### src/rtl/trigger_daq_ctrl.sv
// Trigger-to-DAQ sequencer: validates received trigger packets, starts the DAQ,
// emits a two-word event header and re-arms the receiver via busy_clear.
//
// state      | meaning
// S_IDLE     | armed, waiting for trigger
// S_WAIT_END | packet in flight, waiting for end_flag (watchdog running)
// S_DAQ      | DAQ started, waiting for daq_done (watchdog running)
// S_HDR0     | header word 0 {id, type, status, 8'hEB} offered
// S_HDR1     | header word 1 (serial) offered
// S_RELEASE  | busy_clear high to re-arm the receiver
module trigger_daq_ctrl #(
    parameter int END_TIMEOUT    = 4096,
    parameter int DAQ_TIMEOUT    = 1000000,
    parameter int TO_W           = 24,
    parameter int BUSY_CLEAR_LEN = 4
) (
    input  logic        clk,
    input  logic        reset,
    input  logic [7:0]  my_id,
    input  logic        trigger,
    input  logic        end_flag,
    input  logic        crc_status,
    input  logic [7:0]  sub_system_id,
    input  logic [7:0]  trigger_type,
    input  logic [31:0] trigger_serial,
    output logic        busy_clear,
    output logic        daq_start,
    input  logic        daq_done,
    output logic        hdr_valid,
    input  logic        hdr_ready,
    output logic [31:0] hdr_data,
    output logic [31:0] evt_cnt,
    output logic [15:0] crc_err_cnt,
    output logic [15:0] gap_cnt,
    output logic [15:0] timeout_cnt
);

    localparam int RC_W = $clog2(BUSY_CLEAR_LEN);
    localparam logic [TO_W-1:0] END_TC   = TO_W'(END_TIMEOUT - 1);
    localparam logic [TO_W-1:0] DAQ_TC   = TO_W'(DAQ_TIMEOUT - 1);
    localparam logic [RC_W-1:0] REL_LOAD = RC_W'(BUSY_CLEAR_LEN - 1);

    typedef enum logic [2:0] {
        S_IDLE,
        S_WAIT_END,
        S_DAQ,
        S_HDR0,
        S_HDR1,
        S_RELEASE
    } state_t;

    state_t state, state_nxt;

    logic [TO_W-1:0] wd;
    logic [RC_W-1:0] rel_cnt;
    logic [7:0]      lat_id;
    logic [7:0]      lat_type;
    logic [31:0]     lat_serial;
    logic [31:0]     prev_serial;
    logic            have_prev;
    logic            flag_gap;
    logic            flag_daq_to;
    logic            flag_bcast;

    logic            id_match;
    logic            serial_gap;
    logic            pkt_accept;
    logic            pkt_crc_bad;
    logic            end_to_hit;
    logic            daq_to_hit;
    logic [7:0]      hdr_status;

    assign id_match   = (sub_system_id == my_id) || (sub_system_id == 8'hFF);
    assign serial_gap = have_prev && (trigger_serial != (prev_serial + 32'd1));
    assign hdr_status = {4'b0000, flag_bcast, flag_gap, flag_daq_to, 1'b1};

    always_comb begin
        state_nxt   = state;
        pkt_accept  = 1'b0;
        pkt_crc_bad = 1'b0;
        end_to_hit  = 1'b0;
        daq_to_hit  = 1'b0;
        hdr_valid   = 1'b0;
        hdr_data    = 32'd0;
        busy_clear  = 1'b0;
        case (state)
            S_IDLE: begin
                if (trigger) state_nxt = S_WAIT_END;
            end
            S_WAIT_END: begin
                // end_flag takes priority over a coincident watchdog expiry
                if (end_flag) begin
                    if (!crc_status) begin
                        pkt_crc_bad = 1'b1;
                        state_nxt   = S_RELEASE;
                    end else if (id_match) begin
                        pkt_accept = 1'b1;
                        state_nxt  = S_DAQ;
                    end else begin
                        state_nxt = S_RELEASE;
                    end
                end else if (wd == END_TC) begin
                    end_to_hit = 1'b1;
                    state_nxt  = S_RELEASE;
                end
            end
            S_DAQ: begin
                if (daq_done) begin
                    state_nxt = S_HDR0;
                end else if (wd == DAQ_TC) begin
                    daq_to_hit = 1'b1;
                    state_nxt  = S_HDR0;
                end
            end
            S_HDR0: begin
                hdr_valid = 1'b1;
                hdr_data  = {lat_id, lat_type, hdr_status, 8'hEB};
                if (hdr_ready) state_nxt = S_HDR1;
            end
            S_HDR1: begin
                hdr_valid = 1'b1;
                hdr_data  = lat_serial;
                if (hdr_ready) state_nxt = S_RELEASE;
            end
            S_RELEASE: begin
                busy_clear = 1'b1;
                if (rel_cnt == '0) state_nxt = S_IDLE;
            end
            default: state_nxt = S_IDLE;
        endcase
    end

    always_ff @(posedge clk) begin
        if (reset) begin
            state       <= S_IDLE;
            wd          <= '0;
            rel_cnt     <= '0;
            lat_id      <= 8'd0;
            lat_type    <= 8'd0;
            lat_serial  <= 32'd0;
            prev_serial <= 32'd0;
            have_prev   <= 1'b0;
            flag_gap    <= 1'b0;
            flag_daq_to <= 1'b0;
            flag_bcast  <= 1'b0;
            daq_start   <= 1'b0;
            evt_cnt     <= 32'd0;
            crc_err_cnt <= 16'd0;
            gap_cnt     <= 16'd0;
            timeout_cnt <= 16'd0;
        end else begin
            state     <= state_nxt;
            daq_start <= pkt_accept;

            // watchdog restarts on every state change and runs only while waiting
            if (state_nxt != state) begin
                wd <= '0;
            end else if (state == S_WAIT_END || state == S_DAQ) begin
                wd <= wd + TO_W'(1);
            end

            if (state_nxt == S_RELEASE && state != S_RELEASE) begin
                rel_cnt <= REL_LOAD;
            end else if (state == S_RELEASE && rel_cnt != '0) begin
                rel_cnt <= rel_cnt - RC_W'(1);
            end

            if (state == S_WAIT_END && end_flag) begin
                lat_id     <= sub_system_id;
                lat_type   <= trigger_type;
                lat_serial <= trigger_serial;
            end

            if (pkt_accept) begin
                evt_cnt     <= evt_cnt + 32'd1;
                flag_bcast  <= (sub_system_id == 8'hFF);
                prev_serial <= trigger_serial;
                have_prev   <= 1'b1;
                if (serial_gap) begin
                    flag_gap <= 1'b1;
                    if (gap_cnt != 16'hFFFF) gap_cnt <= gap_cnt + 16'd1;
                end
            end

            if (pkt_crc_bad && crc_err_cnt != 16'hFFFF) begin
                crc_err_cnt <= crc_err_cnt + 16'd1;
            end

            if ((end_to_hit || daq_to_hit) && timeout_cnt != 16'hFFFF) begin
                timeout_cnt <= timeout_cnt + 16'd1;
            end

            if (daq_to_hit) flag_daq_to <= 1'b1;

            if (state_nxt == S_IDLE && state != S_IDLE) begin
                flag_gap    <= 1'b0;
                flag_daq_to <= 1'b0;
                flag_bcast  <= 1'b0;
            end
        end
    end

endmodule

### config.mk
export PLATFORM = ihp-sg13g2
export DESIGN_NAME = trigger_daq_ctrl
export DESIGN_NICKNAME = d
export VERILOG_FILES = /design/src/rtl/trigger_daq_ctrl.sv
export SDC_FILE = /design/constraint.sdc
export NUM_CORES = 1
export LEC_CHECK = 0
export BUFFER_PORTS_ARGS = -buffer_cell sg13g2_buf_2
export CELL_PAD_IN_SITES_DETAIL_PLACEMENT = 1
export CELL_PAD_IN_SITES_GLOBAL_PLACEMENT = 1
export CORE_MARGIN = 35
export CORE_UTILIZATION = 41
export CTS_BUF_LIST = sg13g2_buf_16
export CTS_CLUSTER_SIZE = 6
export DETAILED_ROUTE_END_ITERATION = 10
export GPL_ROUTABILITY_DRIVEN = 0
export HOLD_SLACK_MARGIN = 0.05
export PLACE_DENSITY = 0.84
export SYNTH_ARGS = -nofsm -noshare
export SYNTH_HDL_FRONTEND = slang
export SYNTH_SLANG_ARGS = --single-unit
### constraint.sdc
create_clock -name clk -period 1.75 [get_ports clk]
set_input_delay 0.0875 -clock clk [delete_from_list [all_inputs] [get_ports clk]]
set_output_delay 0.0875 -clock clk [all_outputs]
set_load 0.1 [all_outputs]
### ihp-sg13g2_excerpts/config.mk
# Some lines of ihp-sg13g2/config.mk
# The design's config.mk overrides what is set with ?=.
export DONT_USE_CELLS += \
sg13g2_lgcp_1 \
sg13g2_sighold \
sg13g2_slgcp_1 \
sg13g2_dfrbp_2
export CORE_MARGIN ?= 17.5
export PLACE_DENSITY ?= 0.65
export MIN_ROUTING_LAYER    ?= Metal2
export MAX_ROUTING_LAYER    ?= Metal5
### ihp-sg13g2_excerpts/tech.lef
# Some lines of ihp-sg13g2/lef/sg13g2_tech.lef
LAYER Metal1
  TYPE ROUTING ;
  DIRECTION HORIZONTAL ;
  PITCH 0.42 ;
  WIDTH 0.16 ;
END Metal1
LAYER Metal2
  TYPE ROUTING ;
  DIRECTION VERTICAL ;
  PITCH 0.48 ;
  WIDTH 0.20 ;
END Metal2
LAYER Metal3
  TYPE ROUTING ;
  DIRECTION HORIZONTAL ;
  PITCH 0.42 ;
  WIDTH 0.20 ;
END Metal3
LAYER Metal4
  TYPE ROUTING ;
  DIRECTION VERTICAL ;
  PITCH 0.48 ;
  WIDTH 0.20 ;
END Metal4
LAYER Metal5
  TYPE ROUTING ;
  DIRECTION HORIZONTAL ;
  PITCH 0.42 ;
  WIDTH 0.20 ;
END Metal5
# Some lines of ihp-sg13g2/lef/sg13g2_stdcell.lef
SITE CoreSite
  CLASS CORE ;
  SIZE 0.48 BY 3.78 ;
END CoreSite
### ihp-sg13g2_excerpts/setRC.tcl
# Some lines of ihp-sg13g2/setRC.tcl
# kohm/um and pF/um, for estimates until the routed wires are extracted.
set_layer_rc -layer Metal2 -resistance 2.53519E-03 -capacitance 1.69121E-04
set_layer_rc -layer Metal3 -resistance 1.54329E-03 -capacitance 1.82832E-04
set_layer_rc -layer Metal4 -resistance 6.31424E-04 -capacitance 1.66454E-04
set_layer_rc -layer Metal5 -resistance 6.84051E-04 -capacitance 8.57431E-05
set_wire_rc -signal -resistance 2.07259E-03 -capacitance 1.73072E-04
set_wire_rc -clock -resistance 2.48603E-03 -capacitance 1.44812E-04
### ihp-sg13g2_excerpts/cells.lib
/* An excerpt, not the whole library; the values are those that the flow read. It holds, for a
   selection of cell families, the type with the most total area after synthesis of run 1. Some
   cells of the worst setup path after layout of run 1 are included. Delay tables are given for some
   arcs of that path, cut to the rows and columns near its slews and loads. Everything else is left
   out. */
/* ihp-sg13g2/lib/sg13g2_stdcell_typ_1p20V_25C.lib */
library (sg13g2_stdcell_typ_1p20V_25C) {
  delay_model : table_lookup;
  capacitive_load_unit (1,pf);
  leakage_power_unit : "1pW";
  time_unit : "1ns";
  voltage_unit : "1V";
  nom_temperature : 25;
  nom_voltage : 1.2;
  operating_conditions (sg13g2_stdcell_typ_1p20V_25C) {
    process : 1;
    temperature : 25;
    voltage : 1.2;
  }
  lu_table_template (TIMING_DELAY_7x7ds1) {
    variable_1 : input_net_transition;
    variable_2 : total_output_net_capacitance;
  }
  cell (sg13g2_a21oi_1) {
    area : 9.072;
    pin (Y) {
      direction : "output";
      function : "!((A1*A2)+B1)";
      timing () {
        related_pin : "A1";
        timing_sense : negative_unate;
        timing_type : combinational;
        cell_rise (TIMING_DELAY_7x7ds1) {
          index_1 ("0.0186, 0.0966, 0.174");
          index_2 ("0.001, 0.0234");
          values ( \
            "0.0469102, 0.178703", \
            "0.0726478, 0.211162", \
            "0.0867366, 0.238452" \
          );
        }
      }
    }
    pin (A1) {
      direction : "input";
      capacitance : 0.00301392;
    }
    pin (A2) {
      direction : "input";
      capacitance : 0.00304949;
    }
    pin (B1) {
      direction : "input";
      capacitance : 0.00287829;
    }
  }
  cell (sg13g2_buf_4) {
    area : 14.5152;
    pin (X) {
      direction : "output";
      function : "A";
      timing () {
        related_pin : "A";
        timing_sense : positive_unate;
        timing_type : combinational;
        cell_fall (TIMING_DELAY_7x7ds1) {
          index_1 ("0.0186, 0.0966, 0.174");
          index_2 ("0.001, 0.0936");
          values ( \
            "0.0624446, 0.126646", \
            "0.0998451, 0.165055", \
            "0.124525, 0.191821" \
          );
        }
      }
    }
    pin (A) {
      direction : "input";
      capacitance : 0.00370215;
    }
  }
  cell (sg13g2_dfrbpq_1) {
    area : 48.9888;
    cell_leakage_power : 510.516;
    pin (Q) {
      direction : "output";
      function : "IQ";
      timing () {
        related_pin : "CLK";
        timing_sense : non_unate;
        timing_type : rising_edge;
        cell_rise (TIMING_DELAY_7x7ds1) {
          index_1 ("0.0186, 0.0966");
          index_2 ("0.001, 0.0234, 0.039");
          values ( \
            "0.156312, 0.221556, 0.264872", \
            "0.193883, 0.259702, 0.303134" \
          );
        }
      }
    }
    pin (CLK) {
      direction : "input";
      capacitance : 0.00276968;
    }
    pin (D) {
      direction : "input";
      capacitance : 0.00141962;
    }
    pin (RESET_B) {
      direction : "input";
      capacitance : 0.00508666;
    }
    ff (IQ,IQN) {
      clear : "RESET_B'";
      clocked_on : "CLK";
      next_state : "D";
    }
  }
  cell (sg13g2_nand2_1) {
    area : 7.2576;
    cell_leakage_power : 81.2456;
    pin (Y) {
      direction : "output";
      function : "!(A*B)";
    }
    pin (A) {
      direction : "input";
      capacitance : 0.00288593;
    }
    pin (B) {
      direction : "input";
      capacitance : 0.00297812;
    }
  }
  cell (sg13g2_nand4_1) {
    area : 10.8864;
    pin (Y) {
      direction : "output";
      function : "!(A*B*C*D)";
      timing () {
        related_pin : "D";
        timing_sense : negative_unate;
        timing_type : combinational;
        cell_fall (TIMING_DELAY_7x7ds1) {
          index_1 ("0.0186, 0.0966");
          index_2 ("0.001, 0.0234, 0.039");
          values ( \
            "0.0829563, 0.26089, 0.383439", \
            "0.108794, 0.289985, 0.412895" \
          );
        }
      }
    }
    pin (A) {
      direction : "input";
      capacitance : 0.00287103;
    }
    pin (B) {
      direction : "input";
      capacitance : 0.00301034;
    }
    pin (C) {
      direction : "input";
      capacitance : 0.00302907;
    }
    pin (D) {
      direction : "input";
      capacitance : 0.00299934;
    }
  }
  cell (sg13g2_nor2_1) {
    area : 7.2576;
    cell_leakage_power : 82.9235;
    pin (Y) {
      direction : "output";
      function : "!(A+B)";
      timing () {
        related_pin : "A";
        timing_sense : negative_unate;
        timing_type : combinational;
        cell_fall (TIMING_DELAY_7x7ds1) {
          index_1 ("0.0186, 0.0966");
          index_2 ("0.001, 0.0234, 0.039");
          values ( \
            "0.025147, 0.0766595, 0.111257", \
            "0.0514367, 0.123247, 0.160424" \
          );
        }
      }
    }
    pin (A) {
      direction : "input";
      capacitance : 0.00304068;
    }
    pin (B) {
      direction : "input";
      capacitance : 0.00291906;
    }
  }
  cell (sg13g2_xor2_1) {
    area : 14.5152;
    cell_leakage_power : 184.817;
    pin (X) {
      direction : "output";
      function : "(A^B)";
    }
    pin (A) {
      direction : "input";
      capacitance : 0.00574527;
    }
    pin (B) {
      direction : "input";
      capacitance : 0.00513561;
    }
  }
}
**The excerpt's cells in the synthesized netlist of run 1**

Cells by type:

| library cell | count | area of all instances (um^2) |
|---|---|---|
| dfrbpq_1 | 194 | 9503.8 |
| nand2_1 | 218 | 1582.2 |
| xor2_1 | 74 | 1074.1 |
| nor2_1 | 138 | 1001.5 |
| a21oi_1 | 103 | 934.4 |
| nand4_1 | 35 | 381.0 |
| buf_4 | 4 | 58.1 |
| other types (34) | 453 | 4910.7 |
| total | 1219 | 19445.9 |

**Cell delays on the worst setup path of the routed design of run 1**

Loads are pin plus wire capacitance. Wire resistance can move a delay away from a plain table lookup.

- Path type: reg-to-reg
- Clock arrival at the launching flip-flop: 0.2887 ns

Arc by arc:

| library cell | timing arc | edges | input wire delay (ns) | input transition (ns) | fanout | output load (pF) | cell delay (ns) |
|---|---|---|---|---|---|---|---|
| dfrbpq_1 | CLK->Q | rise->rise | 0.0000 | 0.0211 | 2 | 0.0151 | 0.1984 |
| nand4_1 | A->Y | rise->fall | 0.0001 | 0.0695 | 1 | 0.0104 | 0.1513 |
| buf_4 | A->X | fall->fall | 0.0002 | 0.1484 | 4 | 0.0221 | 0.1314 |
| buf_1 | A->X | fall->fall | 0.0003 | 0.0353 | 1 | 0.0076 | 0.0761 |
| nor4_2 | A->Y | fall->rise | 0.0001 | 0.0330 | 1 | 0.0035 | 0.1310 |
| buf_2 | A->X | rise->rise | 0.0000 | 0.1015 | 4 | 0.0247 | 0.1318 |
| nand4_1 | D->Y | rise->fall | 0.0003 | 0.0617 | 1 | 0.0047 | 0.1269 |
| a21oi_1 | A1->Y | fall->rise | 0.0000 | 0.0998 | 1 | 0.0047 | 0.0963 |
| nor2_1 | A->Y | rise->fall | 0.0000 | 0.0754 | 1 | 0.0067 | 0.0612 |
| nor4_2 | C->Y | fall->rise | 0.0000 | 0.0467 | 1 | 0.0096 | 0.1518 |
| and3_2 | A->X | rise->rise | 0.0002 | 0.1426 | 1 | 0.0204 | 0.2010 |
| buf_8 | A->X | rise->rise | 0.0006 | 0.0675 | 6 | 0.0701 | 0.1058 |
| buf_8 | A->X | rise->rise | 0.0023 | 0.0483 | 8 | 0.0408 | 0.0858 |
| nor3_2 | B->Y | rise->fall | 0.0005 | 0.0336 | 1 | 0.0058 | 0.0372 |
| mux2_1 | S->X | fall->rise | 0.0000 | 0.0358 | 1 | 0.0035 | 0.1307 |

- Data arrival time: 2.1099 ns
- Data required time: 1.9209 ns
- Slack: -0.1890 ns

==> metrics.txt, run 1 <==
minimum clock period=1940 ps; Post-DRT Antenna Nets=0; max incr delay on CP=200 ps; Worst Setup SP=prev_serial[8]; overall routing resource usage=8.35%; Reg clk slew, reported paths=20 ps; Die H=approximately 290 um; share of cells above drive strength 1=between 20% and 30%; port bufs=177; Comb pwr share=5.2%; failing checks=max-fanout violations, negative setup slack; post-synthesis sequential area ratio=48.9%; final worst slack=-189 ps; FF-to-FF Start=prev_serial[8]; reg-to-reg endpoint=gap_cnt[3]; Clock Path Buffers=3; critical path's top delay family=simple AND/OR/NAND/NOR gates; status=finished with violations; Synthesis Warnings=1; Synth area leaders=dfrbpq_1, nand2_1, xor2_1; Post-Place Cells=1,673; worst path cell trace=nand4_1, buf_4, buf_1, nor4_2, buf_2, nand4_1, a21oi_1, nor2_1, nor4_2, and3_2, buf_8, buf_8, nor3_2, mux2_1; Pint=approximately 10,000 uW; vias per inst=5.70; clk_skew=5.28 ps; slowest CP cell=dfrbpq_1; routed wire length=55.0 mm; DR iter-0 viols=487; # IOs=178; Power Density=466 nW/um2; Initial Util=42.3%; Max Cap Viol=0; worst skew pair latency=~290 ps; area of the die=82,800 um2; hold crit path type=in2reg; Max Slew Vio Count=0; worst hold slack=104 ps; Post-Syn Area per Cell=16.0 um2; reg2reg setup slack=-190 ps; static leakage=1.17 uW; critical path type=reg2reg; Setup crit end kind=register; TAP cells=0; Design Area, Final=26,900 um2; initial antenna violation count=0; most frequent cell after synthesis=nand2_1; fin cells=1,827; CP bufs+invs=5; Yosys cell types=41; clock share of power=45.9%; Final setup viols=26; first-pass iteration count of the detailed router=4; GR Overflow Total=0; Fin. Hold Viols=0; synth-to-layout area growth=38.5%; synth cell count leaders=nand2_1, dfrbpq_1, nor2_1; # DRC=0; post-synth top area cell=dfrbpq_1; Syn Std Cell Area=roughly 19,000 um2; antenna cells=0; Chip Width=roughly 290 um; Least-Margin Pin Slew=248 ps; Worst VDD drop=10.1 mV; WP data required=1920 ps; vias in the first global route=10,700; CP endpoint=gap_cnt[3]; clock buffer count from CTS=49; core area=46,000 um2; reg2reg path depth=14; Post-Synthesis Cells=1,219; CP Depth=14; Primary FF master, synth=dfrbpq_1; CTS root buf=buf_16; RSZ-0062 raised after global routing=true; clk sink count=194; max_slew headroom=90.1%; Detail Placement HPWL=39.5 mm; total number of vias=10,400; DP Area=23,100 um2; CTS tree=done; crit share post-route=111%; largest net degree at the start of global routing=17; max-fanout violation count=1; routed len/inst=approximately 30 um; area share of the largest cell type after synthesis=between 40% and 50%; Critical Path AT=2110 ps; NetSw=around 2100 uW; highest clock rate=0.516 GHz; Net Sw Frac=16.8%; CP max FO=8; Worst setup SP type=register; Util after Layout=between 50% and 60%; H-tree levels=5; sequential power share=approximately half; Synth Register Bits=about 190; nets@finish=1,885; first-pass GRT wire length=80.0 mm; FP Rows=56
-- worst min-delay path, stage by stage --
cell	delay, ps
buf_2	80
a21o_1	120
a21oi_1	60
-- timing repair --
| item | CTS | global route |
|---|---|---|
| pin swaps | 24 | 27 |
| endpoints found under the setup margin | 55 | 137 |
| hold buffers | 47 | 1 |
| setup buffers | 31 | 29 |
| gates resized for setup | 43 | 57 |
| hold endpoints to repair | 78 | 1 |
-- final cells by class --
class,instances,area [um2]
Clock buffer,49,2220
Sequential cell,194,9570
Clock inverter,7,38.1
Timing Repair Buffer,437,4400
Tie cell,194,1410
Inverter,54,298
Fill cell,3087,19100
Multi-Input combinational cell,892,9000
-- power by group through the flow --
stage               registers, uW  clock network [uW]  logic, uW
CTS                          6130                5770        600
global route                 6140                5970        709
global placement             6180                   0        510
detailed placement           6180                   0        522
finish                       6140                5760        650
floorplan                    6170                   0        314
-- kinds of logic (layout without fill, tap and decap cells) --
| group | count (synthesis) | in the layout | share of synthesized area [%] |
|---|---|---|---|
| xor gates and xnor gates | 120 | 120 | 8.96 |
| buffers and inverters | 132 | 547 | 5.82 |
| muxes | 19 | 19 | 1.82 |
| and+or+nand+nor | 585 | 585 | 25.9 |
| AOI/OAI and AO/OA | 168 | 168 | 8.57 |
| other | 1 | 194 | 0.0373 |
| DFF | 194 | 194 | 48.9 |
-- registers in the layout (all words and copies together), names as in the netlist --
name         count
lat_serial      32
lat_type         8
flag_bcast       1
flag_daq_to      1
gap_cnt         16
daq_start        1
prev_serial     32
flag_gap         1
evt_cnt         32
wd              24
rel_cnt          2
state            3
crc_err_cnt     16
lat_id           8
have_prev        1
timeout_cnt     16
-- routing by layer --
layer | GRT usage, % | wire, um | up-vias
Metal5 | 0 | 0 | -
Metal4 | 0.140 | 1790 | 0
Metal3 | 11.3 | 20300 | 246
Metal2 | 23.2 | 33000 | 4932
Metal1 | - | - | 5233
-- per-stage QoR --
| stage | total power [uW] | setup slack, ps | setup TNS (ps) |
|---|---|---|---|
| 2_1_floorplan | 6490 | -39.1 | -315 |
| 3_3_place_gp | 6690 | -148 | -2980 |
| 3_5_place_dp | 6700 | -193 | -6960 |
| 4_1_cts | 12500 | -166 | -2500 |
| 5_1_grt | 12800 | -259 | -6790 |
| 6_report | 12600 | -189 | -3260 |
-- placed cells by master, fill, tap and decap left out, drive strengths merged, types with 9 or more instances in the layout --
cell         count
and3             9
inv             61
xnor2           46
xor2            74
a21o            15
dfrbpq         194
tiehi          194
nand3           41
buf            438
or2             10
and2            19
a21oi          104
o21ai           19
nor4            22
dlygate4sd3     48
nand4           35
nand2b          18
nor2b           19
nand2          219
nor3            28
nor2           141
mux2            19
a22oi           22
-- worst min path at each step --
stage | startpoint | endpoint | slack, ps | cells past startpoint
floorplan | sub_system_id[0] | lat_id[0] | 190 | 2
global route | hdr_ready | state[1] | 80 | 3
detailed placement | trigger_type[4] | lat_type[4] | 270 | 3
CTS | trigger_type[7] | lat_type[7] | 60 | 4
finish | hdr_ready | state[1] | 100 | 3
global placement | trigger_type[4] | lat_type[4] | 260 | 3
(Power assumes the default switching activity.)
==> run 2: changes to the inputs <==
- SKIP_CTS_REPAIR_TIMING: default -> 1
==> run 2 against run 1 <==
The run still ends with max-fanout violations, negative setup slack unresolved. Worst setup slack got worse by 23 ps. Via count down 3.2%. Critical endpoint unchanged. Global-route usage decreased by 0.48 points. Count of clock-buffer cells in the layout did not move. Maximum frequency down 1.2%. Power is 0.41% lower. Sequential power is essentially flat. Die area unchanged. Non-clock buffer count decreased by 32. Clock power about the same. Register-to-register slack worse by 20 ps.
==> metrics.txt, run 2 (same netlist as run 1, synthesis figures left out) <==
vias per inst=5.61; routed len/inst=30.0 um; Max Cap Viol=0; Worst setup SP type=register; # DRC=0; Pint=10,400 uW; share of cells above drive strength 1=20.4%; CP bufs+invs=5; TNS Setup=-3070 ps; worst path cell trace=nand4_1, buf_4, buf_1, nor4_2, buf_2, a221oi_1, nor3_1, a21o_1, nor4_2, and3_2, buf_8, buf_8, nor3_1, mux2_1; Least-Margin Pin Slew=around 250 ps; Clock Path Buffers=3; CP max FO=8; Register Area=between 9000 and 10,000 um2; overall routing resource usage=7.87%; CTS tree=done; static leakage=1.19 uW; most common cell after layout, fill and taps aside=nand2_1; FP Rows=56; highest clock rate=approximately 0.51 GHz; commonest cells after routing, fill and taps aside=nand2_1, tiehi, buf_2; synth-to-layout area growth=37.1%; H-tree levels=5; Net Sw Frac=16.6%; routed wire length=roughly 54 mm; Detail Placement HPWL=39.5 mm; Initial Util=a little over two fifths; status=finished with violations; clock buffer count from CTS=49; WP data required=1920 ps; sequential power share=about half; Comb pwr share=5.0%; Worst VDD drop=11.8 mV; vias in the first global route=10,200; Setup crit end kind=register; clock share of power=a little under half; Fin. Hold Viols=0; largest net degree at the start of global routing=17; failing checks=max-fanout violations, negative setup slack; clk sink count=194; worst hold slack=between 70 and 80 ps; max incr delay on CP=~190 ps; minimum clock period=around 2000 ps; Critical Path AT=between 2000 and 2500 ps; final worst slack=-212 ps; grt Metal4 use=0.269%; DR iter-0 viols=499; first-pass GRT wire length=75.4 mm; multi-input logic area=8960 um2; crit share post-route=112%; max-fanout violation count=1; Max Slew Vio Count=0; Metal2 usage=21.4%; antenna cells=0; critical path type=reg2reg; initial antenna violation count=0; largest registers=evt_cnt (32), lat_serial (32), prev_serial (32); Metal3 Use GR=10.9%; Chip Width=around 290 um; area of the die=between 80,000 and 90,000 um2; pre-CTS setup slack=-193 ps; # IOs=between 150 and 200; clk_skew=4.94 ps; Power Density=469 nW/um2; GR Overflow Total=0; worst skew pair latency=just under 300 ps; GR peak layer=Metal2; first-pass iteration count of the detailed router=5; Post-DRT Antenna Nets=0; slowest CP cell=mux2_1; port bufs=177; critical path's top delay family=simple AND/OR/NAND/NOR gates; RSZ-0062 raised after global routing=true; TAP cells=0; Fillers=3,073; max_slew headroom=89.8%; nets@finish=1,853; NetSw=about 2100 uW; hold crit path type=in2reg; Reg clk slew, reported paths=roughly 20 ps; Die H=288 um; core area=46,000 um2; CTS root buf=buf_16; Final setup viols=18; total number of vias=roughly 10,000
-- run 2: cell types whose count changed in the layout (fill, tap and decap cells not counted), sizes merged --
cell,previous run,this run
buf,438,408
dlygate4sd3,48,46
-- run 2: worst min-delay path: cells and delay by family --
kind | cells | cell delay, ps
AO/OA/AOI/OAI | 2 | 160
buffers and inverters | 1 | 60
-- run 2: final timing paths --
kind | start | to | slack (ps) | cells past startpoint
min reg2reg | lat_serial[24] | lat_serial[24] | 290 | 2
max reg2reg | prev_serial[5] | gap_cnt[3] | -210 | 14
min | daq_done | state[0] | 80 | 3
max | prev_serial[5] | gap_cnt[3] | -210 | 14
-- run 2: final cells by class --
class	count	area share, %
Clock buffer	49	8.34
Clock inverter	7	0.143
Inverter	54	1.11
Multi-Input combinational cell	892	33.6
Sequential cell	194	35.9
Tie cell	194	5.28
Timing Repair Buffer	405	15.6
-- run 2: layer usage --
layer	share of wire (%)	wire length, um
Metal3	37	20000
Metal5	0	0
Metal2	60	32200
Metal4	2.9	1540
-- run 2: per-stage QoR --
| step | power [uW] | utilization [%] | instance area [um2] | instances |
|---|---|---|---|---|
| after detailed placement | 6700 | 50.1 | 23100 | 1673 |
| after floorplan | 6490 | - | 20900 | 1412 |
| after CTS | 12400 | 55.0 | 25300 | 1729 |
| after global routing | 12800 | 57.9 | 26700 | 1795 |
| final | 12500 | 57.9 | 26700 | 1795 |
| after global placement | 6690 | 50.1 | 23100 | 1673 |
-- run 2: power groups by stage --
stage               sequential, uW  combinational [uW]  clock (uW)
floorplan                     6170                 314           0
global placement              6180                 510           0
detailed placement            6180                 522           0
CTS                           6130                 529        5770
global route                  6140                 687        5950
finish                        6140                 626        5740
==> run 3: changes to the inputs <==
- MAX_ROUTING_LAYER: default -> Metal4
==> run 3 against run 2 <==
The run still ends with max-fanout violations, negative setup slack unresolved. Worst setup slack better by 0.56 ps. Maximum frequency barely moved. Combinational power increased by 1%. Critical path depth shrank 2. Sequential cell count stayed put. Final cell count is essentially flat. Critical path type unchanged. Via count is 0.24% lower. Die area did not move. First-iteration DRC count grew 5.4%. Sequential power about the same. Power barely moved. Non-clock buffer count up 1. Largest power group unchanged.
==> metrics.txt, run 3 (same netlist as run 1, synthesis figures left out) <==
GR Overflow Total=0; status=finished with violations; CP max FO=8; Fin. Hold Viols=0; Chip Width=288 um; area of the die=~83,000 um2; final worst slack=-212 ps; max-fanout violation count=1; port bufs=177; clock buffer count from CTS=49; Worst setup SP type=register; failing checks=max-fanout violations, negative setup slack; most common cell after layout, fill and taps aside=nand2_1; Detail Placement HPWL=about 40 mm; Post-DRT Antenna Nets=0; Final setup viols=20; FP Rows=56; static leakage=1.19 uW; Worst VDD drop=12.0 mV; # DRC=0; # IOs=178; CTS root buf=buf_16; critical path type=reg2reg; initial antenna violation count=0; DR iter-0 viols=around 530; Die H=288 um; TNS Setup=-3190 ps; Metal3 Wirelength=19.9 mm; largest net degree at the start of global routing=17; share of cells above drive strength 1=20.3%; highest clock rate=0.510 GHz; clk_skew=20.3 ps; routed wire length=53.8 mm; first-pass iteration count of the detailed router=4; reg2reg setup slack=-210 ps; largest registers=evt_cnt (32), lat_serial (32), prev_serial (32); RSZ-0062 raised after global routing=true; Power Density=470 nW/um2; Max Slew Vio Count=0; max_slew headroom=89.2%; nets@finish=between 1,500 and 2,000; total number of vias=10,100; reg2reg path depth=12; Max Cap Viol=0; Critical Path AT=2130 ps; Metal2 WL=32.5 mm; fin cells=1,796; TAP cells=0; hold crit path type=in2reg; H-tree levels=5; Metal4 wire length=about 1.4 mm; Least-Margin Pin Slew=270 ps; Setup crit end kind=register; WP data required=between 1500 and 2000 ps; Post-Place Cells=1,673; vias per inst=5.60; clk sink count=194; Worst Hold Depth=3; worst skew pair latency=300 ps; first-pass GRT wire length=75.6 mm; overall routing resource usage=between 10% and 20%; commonest cells after routing, fill and taps aside=nand2_1, tiehi, buf_2; crit share post-route=112%; antenna cells=0; routed len/inst=30.0 um; Initial Util=between 40 and 50%; minimum clock period=slightly below 2000 ps; vias in the first global route=10,300; worst hold slack=slightly below 80 ps; core area=around 46,000 um2; Clock Path Buffers=3; CTS tree=done; synth-to-layout area growth=36.9%; Reg clk slew, reported paths=roughly 20 ps
run 3: cell count changes in the layout (fill, tap and decap cells not counted), sizes merged:
cell         change
dlygate4sd3      +3
buf              -2
run 3: cell type report:
cell class                      count  area (um2)
Multi-Input combinational cell    892        8960
Clock inverter                      7        38.1
Inverter                           54         298
Fill cell                        3073       19400
Clock buffer                       49        2220
Sequential cell                   194        9570
Tie cell                          194        1410
Timing Repair Buffer              406        4130
run 3: worst max-delay path, stage by stage, from the launching register on:
cell and delay (ps):
dfrbpq_1 180, nand4_1 170, buf_4 130, or4_1 270
nand2b_2 170, nor4_2 170, nor3_2 70, nor4_2 110
and3_2 190, buf_8 110, buf_8 90, nor3_1 40
mux2_1 130
run 3: routing by layer:
metal | vias up | share of wire, % | track usage, %
Metal3 | 190 | 37 | 10.9
Metal5 | - | 0 | -
Metal1 | 5169 | - | -
Metal2 | 4693 | 60 | 21.5
Metal4 | 0 | 2.6 | 0.269
run 3: worst paths after layout:
| kind | end | startpoint |
|---|---|---|
| max | gap_cnt[3] | prev_serial[5] |
| max reg2reg | gap_cnt[3] | prev_serial[5] |
| min | state[0] | daq_done |
| min reg2reg | lat_serial[24] | lat_serial[24] |
run 3: per-stage QoR:
step	power (uW)	util (%)	setup WS [ps]	instance area (um2)
global route	12800	57.8	-305	26600
global placement	6690	50.1	-148	23100
CTS	12400	55.0	-274	25300
floorplan	6490	-	-39.1	20900
finish	12500	57.8	-212	26600
detailed placement	6700	50.1	-193	23100
run 3: power by group:
group | switching (uW) | total [uW] | internal, uW
logic | 381 | 632 | 251
registers | 26.7 | 6140 | 6110
clock network | 1670 | 5730 | 4070
